File: config.mk
export PLATFORM = asap7
export DESIGN_NAME = rejection_sampler_ctrl
export DESIGN_NICKNAME = d
export VERILOG_FILES = /design/src/rtl/sampler_pkg.sv /design/src/rtl/xorshift64_gen.sv /design/src/rtl/rejection_sampler_ctrl.sv
export SDC_FILE = /design/constraint.sdc
export NUM_CORES = 1
export LEC_CHECK = 0
export BUFFER_PORTS_ARGS = -buffer_cell BUFx4_ASAP7_75t_R
export CORE_AREA = 2 2 22.5 30.9
export CORNER = BC
export DETAILED_ROUTE_END_ITERATION = 10
export DIE_AREA = 0 0 24.5 32.9
export GPL_TIMING_DRIVEN = 0
export SLEW_MARGIN = 20
export SYNTH_ARGS = -nofsm -noshare
export SYNTH_HDL_FRONTEND = slang
export SYNTH_SLANG_ARGS = --single-unit
File: constraint.sdc
# times in ps, capacitances in fF
create_clock -name clk -period 485 [get_ports clk]
set_input_delay 24.25 -clock clk [delete_from_list [all_inputs] [get_ports clk]]
set_output_delay 24.25 -clock clk [all_outputs]
set_load 0.5 [all_outputs]
File: src/rtl/sampler_pkg.sv
// sampler_pkg: shared state encoding and xorshift64 constants for the rejection sampler.
package sampler_pkg;
  typedef enum logic [2:0] {S_IDLE, S_FILL, S_CHECK, S_HOLD, S_DONE} smp_state_t;
  localparam logic [63:0] XS_DEFAULT_SEED = 64'h9E37_79B9_7F4A_7C15;
  localparam int XS_A = 13;
  localparam int XS_B = 7;
  localparam int XS_C = 17;
  function automatic logic [63:0] xs_next(input logic [63:0] x);
    logic [63:0] y;
    y = x ^ (x << XS_A);
    y = y ^ (y >> XS_B);
    y = y ^ (y << XS_C);
    return y;
  endfunction
endpackage

File: src/rtl/xorshift64_gen.sv
// xorshift64_gen: 64-bit xorshift PRNG; rnd_o is the next state, committed when step_i is high.
module xorshift64_gen import sampler_pkg::*; #(
  parameter logic [63:0] SEED = XS_DEFAULT_SEED
) (
  input  logic        clk,
  input  logic        rst_n,
  input  logic        step_i,
  output logic [63:0] rnd_o
);
  // an all-zero state would lock the generator at zero forever
  localparam logic [63:0] INIT = (SEED == 64'd0) ? 64'd1 : SEED;
  logic [63:0] state;
  assign rnd_o = xs_next(state);
  always_ff @(posedge clk or negedge rst_n)
    if (!rst_n) state <= INIT;
    else if (step_i) state <= rnd_o;
endmodule

File: src/rtl/rejection_sampler_ctrl.sv
// rejection_sampler_ctrl: drives random candidates into an external checker and
// forwards satisfying ones over valid/ready, with a per-sample attempt budget.
module rejection_sampler_ctrl import sampler_pkg::*; #(
  parameter int          VEC_W     = 64,
  parameter int          MAX_TRIES = 1024,
  parameter logic [63:0] SEED      = XS_DEFAULT_SEED
) (
  input  logic             clk,
  input  logic             rst_n,
  input  logic             start_i,
  input  logic [15:0]      num_samples_i,
  output logic [VEC_W-1:0] cand_o,
  input  logic             sat_i,
  output logic [VEC_W-1:0] sample_o,
  output logic             sample_valid_o,
  input  logic             sample_ready_i,
  output logic             busy_o,
  output logic             done_o,
  output logic             timeout_o,
  output logic [31:0]      attempts_o
);
  localparam int NW = (VEC_W + 63) / 64;
  localparam int FW = NW > 1 ? $clog2(NW) : 1;
  localparam int TW = $clog2(MAX_TRIES + 1);
  smp_state_t state, nxt;
  logic [15:0] remaining;
  logic [TW-1:0] tries, tries_inc;
  logic [FW-1:0] fill_cnt;
  logic fill_last, try_last, step;
  logic [63:0] rnd;
  logic [VEC_W-1:0] cand_nxt;
  xorshift64_gen #(.SEED(SEED)) u_gen (.clk(clk), .rst_n(rst_n), .step_i(step), .rnd_o(rnd));
  assign step = state == S_FILL;
  assign tries_inc = tries + TW'(1);
  assign try_last = tries_inc == TW'(MAX_TRIES);
  assign fill_last = fill_cnt == FW'(NW - 1);
  assign busy_o = state inside {S_FILL, S_CHECK, S_HOLD};
  assign done_o = state == S_DONE;
  assign sample_valid_o = state == S_HOLD;
  // new generator words enter at the MSB end, older words slide toward the LSBs
  generate
    if (VEC_W > 64) begin : g_wide
      assign cand_nxt = {rnd, cand_o[VEC_W-1:64]};
    end else begin : g_narrow
      assign cand_nxt = rnd[63 -: VEC_W];
    end
  endgenerate
  always_comb begin
    nxt = state;
    case (state)
      S_IDLE, S_DONE: if (start_i) nxt = num_samples_i == 16'd0 ? S_DONE : S_FILL;
      S_FILL:         if (fill_last) nxt = S_CHECK;
      S_CHECK:        nxt = sat_i ? S_HOLD : (try_last ? S_DONE : S_FILL);
      S_HOLD:         if (sample_ready_i) nxt = remaining == 16'd1 ? S_DONE : S_FILL;
      default:        nxt = S_IDLE;
    endcase
  end
  always_ff @(posedge clk or negedge rst_n)
    if (!rst_n) begin
      state      <= S_IDLE;
      cand_o     <= '0;
      sample_o   <= '0;
      remaining  <= '0;
      tries      <= '0;
      fill_cnt   <= '0;
      timeout_o  <= 1'b0;
      attempts_o <= '0;
    end else begin
      state <= nxt;
      case (state)
        S_IDLE, S_DONE: if (start_i) begin
          remaining  <= num_samples_i;
          attempts_o <= '0;
          timeout_o  <= 1'b0;
          tries      <= '0;
        end
        S_FILL: begin
          cand_o   <= cand_nxt;
          fill_cnt <= fill_last ? '0 : fill_cnt + FW'(1);
        end
        S_CHECK: begin
          attempts_o <= attempts_o + 32'(~&attempts_o);
          tries      <= sat_i ? '0 : tries_inc;
          if (sat_i) sample_o <= cand_o;
          if (!sat_i && try_last) timeout_o <= 1'b1;
        end
        S_HOLD: if (sample_ready_i) remaining <= remaining - 16'd1;
        default: ;
      endcase
    end
endmodule

* Yosys cells after proc, flatten, opt, wreduce, memory -nomap -nowiden *
Index checks and enable logic that the tools add are counted.

storage, ports and cells
  register bits after elaboration = 256
  logic and storage cells = 61

cells by class
  add/sub/neg operators = 4
  equal/unequal tests = 10
  multiplexer cells = 20
  bitwise gates (word level) = 3
  reduce and logical (&&, ||, !) cells = 15

operators by type and width
  kind                                                    number
  XOR 64 bit                                              2
  case mux 32 bit (2 select lines)                        1
  XOR 64 x 57 -> 64 bit                                   1
  adder 32 x 1 -> 32 bit                                  1
  two-way mux 16 bit                                      2
  two-way mux 32 bit                                      1
  case mux 16 bit (2 select lines)                        1
  AND reduction 32 bit                                    1
  two-way mux 11 bit                                      2
  case mux 11 bit (2 select lines)                        1
  two-way mux 3 bit                                       7
  equality test 16 x 1 -> 1 bit (second input constant)   1
  zero test 16 bit                                        1
  subtractor 16 x 1 -> 16 bit (second input constant)     1
  case mux 3 bit (4 select lines)                         1
  adder 11 x 1 -> 11 bit (second input constant)          1
  equality test 11 bit (second input constant)            1
  AND reduction 3 bit                                     3
  equality test 3 x 2 -> 1 bit (second input constant)    2
  inequality test 2 x 1 -> 1 bit (second input constant)  2
  inequality test 2 bit (second input constant)           2
  AND reduction 2 bit                                     2
  nonzero test 2 bit                                      2
  equality test 3 x 1 -> 1 bit (second input constant)    1
  9 further kinds                                         12

* Depth between registers and ports, before layout *
Gate-level depths: netlist (run 1).

  depth after elaboration = 5
  gate-level depth with buffers = 9
  mapped depth without buffers = 6

* By module *
A second synthesis (run 1) with hierarchy kept.

unflattened totals
  cells, all modules = 1446
  area, all modules = 213.539 um^2

modules (own cells, without submodules)
  module                  instances  cells each  area each (um^2)
  rejection_sampler_ctrl  1          1045        144.677
  xorshift64_gen          1          401         68.861

* Worst setup path after synthesis (run 1) *
Ideal clock, no wire load.

  path kind = register to register
  start point = register attempts_o[10]
  end point = register attempts_o[23]
  library setup time = 5.3 ps
  arrival time = 218.9 ps
  data required time = 479.7 ps
  path slack = 260.8 ps
  cell stages (with the launch flop) = 7
  path buffers = 1
  period minus slack after synthesis = 224.2 ps
  cells stage by stage = DFFASRHQNx1 > OR4x1 > OR5x1 > BUFx3 > OR5x1 > OA211x2 > AO21x2

between the ends
  longest elaborated chain between the ends = 4

ends and longest elaborated chain
  element                               line                          source
  start, declared                       rejection_sampler_ctrl.sv:20  output logic [31:0] attempts_o
  start signal, assigned                rejection_sampler_ctrl.sv:82  attempts_o <= attempts_o + 32'(~&attempts_o);
  AND reduction 32 bit                  rejection_sampler_ctrl.sv:82
  zero test 1 bit                       rejection_sampler_ctrl.sv:82
  adder 32 x 1 -> 32 bit (*)            rejection_sampler_ctrl.sv:82
  case mux 32 bit (2 select lines) (*)  rejection_sampler_ctrl.sv:70  case (state)

Mark *: on every way between the ends. The rest lies on a longest branch, timed or not.
A chain may end at the register's enable or synchronous reset.

* Worst setup path after layout (run 1) *
  start point = register state[2]
  end point = output sample_valid_o

between the ends
  longest elaborated chain between the ends = 1

ends and longest elaborated chain
  element                       line                          source
  start, declared               rejection_sampler_ctrl.sv:25  smp_state_t state, nxt;
  start signal, assigned        rejection_sampler_ctrl.sv:69  state <= nxt;
  equality test 3 x 2 -> 1 bit  rejection_sampler_ctrl.sv:39  assign sample_valid_o = state == S_HOLD;
  end, declared                 rejection_sampler_ctrl.sv:15  output logic sample_valid_o,

No other way between the ends.

==> metrics.txt, run 1 <==
width of the chip 24.5 um; violation count after the first detailed-route iteration 276; Simple-Gate Fraction of Synth Area 0.155; post-synthesis share of cell area spent on full adders, half adders and majority gates 0; placer's final routability congestion estimate 0.562; TritonCTS clock tree built; crit end category output pin; detailed-route wire length 4710 um; setup skew after layout 8.02 ps; Synth warnings 1; cell area after placement 227 sq um; routed vias/inst 6.57; Fin. Hold Viols 0; part of the Yosys area used for sequential elements 0.453; mean area per synthesized cell 0.150 sq um; floorplan die area 806 sq um; crit-path max FO 10; DR WL/cell 2.39 um; run status completed; Finished Layout Cells 1974; Total GRT Usage 0.0693; Antenna diodes 0; Finished Core Util 0.404; Clk Tree Root Cell BUFx8_ASAP7_75t_R; area leader, netlist DFFASRHQNx1_ASAP7_75t_R; xor/xnor share of the synthesized area 0.157; Starting Density 0.328; residual antenna-violating net count after detailed routing 0; Cell Pwr Density 26300 nW/um^2; total half-perimeter wirelength after legalization and detailed placement 3690 um; most common cell in the netlist DFFASRHQNx1_ASAP7_75t_R; Port-buffer cells 184; core footprint 584 sq um; worst relative slew slack 0.310; transition at the pin with the smallest max-transition slack 221 ps; Cell Area, Synth 192 sq um; Setup Total Neg Slack 0 ps; area share of the leading cell type in the synthesized netlist 0.453; worst hold-check slack 2.37 ps; site row count 106; via count of the first global-routing pass 12000; Peak VDD IR 8.67 mV; crit path launch type flop; top post-synthesis cells by area DFFASRHQNx1_ASAP7_75t_R, XNOR2x2_ASAP7_75t_R, OA21x2_ASAP7_75t_R; period utilization 0.653; Die Height 32.9 um; post-cts gate resize count 0; post-synthesis instance total 1280; setup repair after global routing missed its margin false; CTS Buffer Depth 3; minimum period implied by the final worst setup slack 317 ps; final setup violation count 0; Pleak 131 nW; fmax 3.16 GHz; class of the most critical setup path flop to output pin; Worst EP arrival 292 ps; number of storage elements in the synthesis netlist 229; dominant combinational cell family by area after synthesis compound AO/OA/AOI/OAI gates; placed cell count 1907; Data required, critical path 461 ps; share of synthesized flip-flops with an asynchronous set or reset 1.00; clock sink count 229; distinct cell type count after synthesis 36; count of pins over their slew limit 0; number of nets in the layout 1775; Worst-Skew Late Latency 66 ps; class of the worst hold path primary input to flop; largest net degree at the start of global routing 77; vias after detailed routing 13000; count of unresolved DRC violations after routing 0; grt ovf 0; first-pass GRT wire length 7130 um; Synth top cells by count DFFASRHQNx1_ASAP7_75t_R, INVx1_ASAP7_75t_R, XNOR2x2_ASAP7_75t_R; fraction of layout cells with a size suffix above 1 0.408; io pins 185; TritonCTS buffer count 14; post-synthesis to final-layout area growth 23.1%; flip-flop cell with the highest count after synthesis DFFASRHQNx1_ASAP7_75t_R; CTS HTree Levels 1; Clk pin slew, worst setup/hold paths 15 ps; number of max-cap violations 0; total iterations of the first detailed-routing run 4; cell area after layout 236 sq um; fraction of the mapped netlist area in compound gates 0.158
[layout by cell type (no fill, tap or decap), drive strengths merged]
master / count
AO32: 6
OAI21: 10
AND2: 61
AO22: 2
OA211: 12
XOR2: 35
AO221: 1
OA31: 1
OA21: 92
OR5: 12
INV: 193
OR2: 16
AND4: 8
TIEHI: 229
AOI22: 10
AND3: 20
DFFASRHQN: 229
NOR2: 45
AO21: 37
NAND2: 95
OR3: 27
OAI22: 12
AOI21: 76
AO33: 1
XNOR2: 153
NOR3: 4
OR4: 25
AOI211: 2
AND5: 9
OA33: 2
AO31: 4
BUF: 332
NAND3: 1
[sequential cells by signal (all words and copies together), names as in the netlist]
register / cells
attempts_o: 32
cand_o: 38
remaining: 16
sample_o: 64
state: 3
timeout_o: 1
tries: 11
u_gen.state: 64
[stage by stage]
step	power, mW	worst slack, ps
6_report	6.21	168
5_1_grt	6.43	159
3_3_place_gp	5.67	199
3_5_place_dp	5.69	241
4_1_cts	6.26	169
2_1_floorplan	4.89	261
[cell type report]
type,instances,area [sq um]
Fill cell,2849,348
Multi-Input combinational cell,779,90.2
Sequential cell,229,86.8
Timing Repair Buffer,230,22.9
Tie cell,229,10.0
Inverter,184,8.05
Buffer,87,6.43
Tap cell,212,6.18
Clock buffer,15,4.37
Clock inverter,9,0.816
[layer usage]
| metal | global-route usage | routed length [um] |
|---|---|---|
| M2 | 0.147 | 1670 |
| M3 | 0.155 | 2520 |
| M4 | 0.0204 | 416 |
| M5 | 0.0108 | 105 |
| M6 | 0 | 0 |
| M7 | 0 | 0 |
[report_power, final]
| part | internal [mW] | switching [mW] |
|---|---|---|
| sequential | 1.17 | 0.331 |
| combinational | 2.57 | 1.59 |
| clock | 0.266 | 0.278 |
[worst max-delay path, cell delays in order, from the launching register on]
cell,delay [ps]
DFFASRHQNx1_ASAP7_75t_R,58
INVx1_ASAP7_75t_R,19
OR3x1_ASAP7_75t_R,23
BUFx2_ASAP7_75t_R,25
INVx1_ASAP7_75t_R,13
BUFx2_ASAP7_75t_R,25
BUFx2_ASAP7_75t_R,32
BUFx4_ASAP7_75t_R,26
[cells by family after synthesis]
kind of cell | Yosys count
buf+inv | 271
simple gates | 323
xor+xnor | 188
compound gates | 268
other cells | 1
flops | 229
[final timing paths]
| check | start | end | slack [ps] | cells past startpoint |
|---|---|---|---|---|
| max | state[2] | sample_valid_o | 168 | 7 |
| min | sample_ready_i | state[2] | 2 | 4 |
| max reg2reg | state[2] | remaining[8] | 224 | 10 |
| min reg2reg | timeout_o | timeout_o | 39 | 1 |
| max in group asynchronous | rst_n | u_gen.state[24] | 305 | 5 |
| min in group asynchronous | rst_n | sample_o[63] | 4 | 3 |
[repair_timing]
action                    in CTS  in global routing
hold buffers                  43                  0
setup buffers                  0                  0
hold endpoints to repair      83                  0
Note: power is estimated with default switching activity, not from simulation.
==> inputs of run 2 (changes only) <==
==> constraint.sdc (replaced) <==
# times in ps, capacitances in fF
create_clock -name clk -period 290 [get_ports clk]
set_input_delay 14.5 -clock clk [delete_from_list [all_inputs] [get_ports clk]]
set_output_delay 14.5 -clock clk [all_outputs]
set_load 0.5 [all_outputs]
==> metrics.txt, run 2 (same netlist as run 1, synthesis figures left out) <==
site row count 106 (unchanged); M2 routing resource usage after global routing 0.147 (about the same); total iterations of the first detailed-routing run 4 (unchanged); Worst-Skew Late Latency 66 ps (about the same); crit path launch type flop; count of pins over their slew limit 0 (unchanged); switching pwr 3.69 mW (+68%); Fin. Hold Viols 0 (unchanged); M4 WL 401 um (-3.6%); minimum period implied by the final worst setup slack 279 ps; period utilization 0.962; length of routed M3 wiring 2520 um (+0.20%); top library cells by usage in the layout, fill and taps aside DFFASRHQNx1_ASAP7_75t_R, TIEHIx1_ASAP7_75t_R, INVx1_ASAP7_75t_R; Total GRT Usage 0.0694 (about the same); sequential share of power 0.241 (about the same); Worst Hold End state[2]; Peak VDD IR 14.5 mV (+68%); routing layer with the top usage in global route M3; Port-buffer cells 184 (unchanged); Worst EP arrival 265 ps (-28 ps); Die Height 32.9 um (unchanged); TritonCTS buffer count 14 (unchanged); Worst R2R Path Depth 9 (-1); number of fill cells in the layout 2857 (+0.28%); power share of the clock group 0.087 (about the same); vias after detailed routing 13000 (+0.39%); worst relative slew slack 0.406 (+0.0956); M2 Wirelength 1690 um (+1.0%); class of the worst hold path primary input to flop; CTS HTree Levels 1 (unchanged); Starting Density 0.328 (unchanged); TritonCTS clock tree built; Clk Tree Root Cell BUFx8_ASAP7_75t_R; setup slack of the worst register-to-register path 25 ps (-199 ps); setup skew after layout 8.02 ps (-0.00233 ps); crit end category output pin; number of max-cap violations 0 (unchanged); Hold Path Depth 5 (+1); floorplan die area 806 sq um (unchanged); core footprint 584 sq um (unchanged); grt ovf 0 (unchanged); Crit Reg-Reg Endpoint remaining[11]; placer's final routability congestion estimate 0.562 (unchanged); routed vias/inst 6.54 (-0.46%); setup repair after global routing missed its margin false; Antenna diodes 0 (unchanged); Pleak 132 nW (+0.63%); M4 GRT Util 0.0202 (-0.000193); Critical Path Source state[0]; cell area after layout 237 sq um (+0.53%); post-cts gate resize count 0 (unchanged); switching share of power 0.354 (about the same); clock sink count 229 (unchanged); largest net degree at the start of global routing 77 (unchanged); count of unresolved DRC violations after routing 0 (unchanged); violation count after the first detailed-route iteration 222 (-20%); via count of the first global-routing pass 12100 (+0.46%); detailed-route wire length 4720 um (+0.15%); post-synthesis to final-layout area growth 23.8%; crit-path max FO 19 (+9); Cell Pwr Density 44000 nW/um^2 (+67%); Post-Place Setup Slack 45.8 ps (-195 ps); PnR worst setup slack 10.9 ps (-157 ps); class of the most critical setup path flop to output pin; run status completed; Clk pin slew, worst setup/hold paths 17 ps (+2 ps); width of the chip 24.5 um (unchanged); Data required, critical path 276 ps (-185 ps); total half-perimeter wirelength after legalization and detailed placement 3690 um (unchanged); residual antenna-violating net count after detailed routing 0 (unchanged); Critical R2R Launch state[0]; transition at the pin with the smallest max-transition slack 190 ps (-30.6 ps); fraction of layout cells with a size suffix above 1 0.414 (+0.00566); start point of the worst hold path sample_ready_i; number of nets in the layout 1792 (+0.96%); combinational power share 0.672 (+0.002); cell area after placement 227 sq um (unchanged); largest registers ranked by flip-flop count sample_o x64, u_gen.state x64, cand_o x38; DR WL/cell 2.37 um (-0.71%); Internal Power 6.73 mW (+68%); worst hold-check slack 3.41 ps (+1.04 ps); CTS Buffer Depth 3 (unchanged); first-pass GRT wire length 7150 um (+0.20%); final setup violation count 0 (unchanged); fmax 3.58 GHz; fraction of M3 tracks used by global routing 0.156 (+0.000471); Setup Total Neg Slack 0 ps (unchanged); io pins 185 (unchanged)
## run 2: what timing repair did
item,CTS,global route
endpoints found under the setup margin,1,0
setup buffers,1,0
endpoints found under the hold margin,108,0
hold buffers,60,0
## run 2: worst max path at each step
stage	to	slack (ps)	cells after the start
2_1_floorplan	attempts_o[23]	66	6
3_3_place_gp	u_gen.state[24]	13	1
3_5_place_dp	remaining[11]	46	8
4_1_cts	sample_valid_o	10	6
5_1_grt	sample_valid_o	2	6
6_report	sample_valid_o	11	6
## run 2: final cells by class
cell class                 count  area, sq um  area share
inverter                     184         8.05      0.0339
timing repair buffer         248         24.3       0.102
buffer                        86         6.36      0.0268
multi-input combinational    779         90.2       0.380
clock buffer                  15         4.37      0.0185
tie                          229         10.0      0.0423
clock inverter                 9        0.816     0.00344
tap                          212         6.18      0.0261
sequential                   229         86.8       0.366
## run 2: per-stage QoR
stage           util  cells  total power [mW]
6_report       0.406   1991              10.4
5_1_grt        0.406   1991              10.8
4_1_cts        0.406   1991              10.5
3_5_place_dp   0.389   1907              9.52
3_3_place_gp   0.388   1904              9.48
2_1_floorplan      -   1508              8.18
## run 2: routing by layer
layer  up-vias  share of wire
M7           -              0
M3         627           0.53
M4         102          0.085
M2        7444           0.36
M1        4842              -
M6           0              0
M5           0          0.022
## run 2: power groups by stage
stage	clock network, mW	registers (mW)	logic (mW)
after global placement	0	2.55	6.93
after global routing	0.955	2.55	7.29
final	0.909	2.51	7.00
after detailed placement	0	2.54	6.98
after floorplan	0	2.46	5.72
after CTS	0.924	2.51	7.06
## run 2: critical path, stage by stage (launching register included)
cell	delay, ps
DFFASRHQNx1_ASAP7_75t_R	39
BUFx2_ASAP7_75t_R	23
OR3x1_ASAP7_75t_R	23
BUFx2_ASAP7_75t_R	25
INVx1_ASAP7_75t_R	13
BUFx2_ASAP7_75t_R	37
BUFx4_ASAP7_75t_R	30
==> inputs of run 3 (changes only) <==
==> constraint.sdc (replaced) <==
# times in ps, capacitances in fF
create_clock -name clk -period 309 [get_ports clk]
set_input_delay 15.45 -clock clk [delete_from_list [all_inputs] [get_ports clk]]
set_output_delay 15.45 -clock clk [all_outputs]
set_load 2 [all_outputs]
==> metrics.txt, run 3 (same netlist as run 1, synthesis figures left out) <==
detailed-route wire length 4720 um (-0.11%); Cell Pwr Density 42000 nW/um^2 (-4.4%); top library cells by usage in the layout, fill and taps aside DFFASRHQNx1_ASAP7_75t_R, TIEHIx1_ASAP7_75t_R, INVx1_ASAP7_75t_R; Peak VDD IR 13.7 mV (-5.6%); Port-buffer cells 184 (unchanged); routed vias/inst 6.51 (-0.37%); crit path launch type flop; Setup Total Neg Slack 0 ps (unchanged); worst relative slew slack 0.401 (-0.00444); Crit-path slowest cell DFFASRHQNx1_ASAP7_75t_R; fmax 3.45 GHz; period utilization 0.938; Worst-Skew Late Latency 66 ps (about the same); Hold Path Depth 5 (unchanged); worst hold-check slack 4.45 ps (+1.05 ps); class of the most critical setup path flop to output pin; Die Height 32.9 um (unchanged); Clk pin slew, worst setup/hold paths 17 ps (about the same); number of nets in the layout 1788 (-0.22%); transition at the pin with the smallest max-transition slack 192 ps (+1.42 ps); setup skew after layout 7.76 ps (-0.261 ps); placed cell count 1907 (unchanged); core footprint 584 sq um (unchanged); violation count after the first detailed-route iteration 249 (+12%); DR WL/cell 2.37 um (about the same); M2 Wirelength 1690 um (-0.24%); Pleak 132 nW (-0.11%); Fin. Hold Viols 0 (unchanged); class of the worst hold path primary input to flop; crit end category output pin; width of the chip 24.5 um (unchanged); total half-perimeter wirelength after legalization and detailed placement 3690 um (unchanged); grt ovf 0 (unchanged); Clk Tree Root Cell BUFx8_ASAP7_75t_R; Total GRT Usage 0.0694 (unchanged); residual antenna-violating net count after detailed routing 0 (unchanged); run status completed; total iterations of the first detailed-routing run 4 (unchanged); CTS HTree Levels 1 (unchanged); TritonCTS buffer count 14 (unchanged); largest net degree at the start of global routing 77 (unchanged); Finished Layout Cells 1987 (-0.20%); crit-path max FO 19 (unchanged); total buffers and inverters traversed by the critical path 5 (unchanged); number of max-cap violations 0 (unchanged); clock sink count 229 (unchanged); longest individual stage delay on the worst path 54 ps (+14 ps); critical path, cell by cell INVx1 > OR3x1 > BUFx2 > INVx1 > BUFx2 > BUFx4; vias after detailed routing 12900 (-0.57%); Finished Core Util 0.405 (-0.000474); site row count 106 (unchanged); minimum period implied by the final worst setup slack 290 ps; largest registers ranked by flip-flop count sample_o x64, u_gen.state x64, cand_o x38; floorplan die area 806 sq um (unchanged); io pins 185 (unchanged); length of routed M3 wiring 2520 um (-0.12%); via count of the first global-routing pass 12100 (-0.0083%); TritonCTS clock tree built; M4 WL 404 um (+0.75%); Worst R2R Path Depth 10 (+1); Starting Density 0.328 (unchanged); PnR worst setup slack 19.2 ps (+8.33 ps); Antenna diodes 0 (unchanged); setup repair after global routing missed its margin false; fraction of layout cells with a size suffix above 1 0.412 (-0.00132); Worst EP arrival 274 ps (+10 ps); CTS Buffer Depth 3 (unchanged); Data required, critical path 294 ps (+18 ps); final setup violation count 0 (unchanged); Crit. path cell count 6 (unchanged); count of pins over their slew limit 0 (unchanged); first-pass GRT wire length 7150 um (about the same); post-synthesis to final-layout area growth 23.6%; count of unresolved DRC violations after routing 0 (unchanged); placer's final routability congestion estimate 0.562 (unchanged); family with the most delay on the worst path buffers and inverters; Post-Place Setup Slack 64.8 ps (+19.0 ps)
run 3: per-layer routing:
metal,vias up,track usage,share of wire
M1,4834,-,-
M7,-,0,0
M3,616,0.156,0.53
M4,95,0.0202,0.086
M5,0,0.0108,0.022
M2,7396,0.147,0.36
M6,0,0,0
run 3: per-stage QoR:
stage / area (sq um) / power [mW]
after CTS: 237 / 10.0
after floorplan: 201 / 7.86
after global placement: 226 / 9.08
final: 237 / 9.95
after detailed placement: 227 / 9.12
after global routing: 237 / 10.3
run 3: worst paths after layout:
| check | from | endpoint | slack, ps |
|---|---|---|---|
| hold reg to reg | timeout_o | timeout_o | 39 |
| max in group asynchronous | rst_n | u_gen.state[24] | 126 |
| min in group asynchronous | rst_n | sample_o[63] | 6 |
| setup reg to reg | state[2] | remaining[4] | 41 |
| hold / removal | sample_ready_i | state[2] | 4 |
| setup / recovery | state[2] | sample_valid_o | 19 |
run 3: where the power goes:
group | internal, mW | leakage, nW | switching [mW] | total (mW)
Clock | 0.417 | 4.99 | 0.436 | 0.853
Combinational | 4.06 | 99.7 | 2.68 | 6.74
Sequential | 1.84 | 27.0 | 0.518 | 2.36
Total | 6.31 | 132 | 3.64 | 9.95
run 3: timing repair:
| item | in CTS | in global routing |
|---|---|---|
| hold buffers | 55 | 0 |
| setup endpoints to repair | 0 | 1 |
| endpoints found under the hold margin | 102 | 0 |
| gates resized for setup | 0 | 0 |
| setup buffers | 0 | 2 |
run 3: area by class of cell:
class                           instances  area [sq um]
Buffer                                 86          6.36
Clock inverter                          9         0.816
Multi-Input combinational cell        779          90.2
Timing Repair Buffer                  244          24.0
Tie cell                              229          10.0
Inverter                              184          8.05
Tap cell                              212          6.18
Fill cell                            2850           347
Clock buffer                           15          4.37
Sequential cell                       229          86.8
run 3: worst min-delay path, stage by stage:
cell	delay, ps
BUFx2_ASAP7_75t_R	10
BUFx4_ASAP7_75t_R	17
BUFx2_ASAP7_75t_R	13
OAI22x1_ASAP7_75t_R	9
OA21x2_ASAP7_75t_R	17
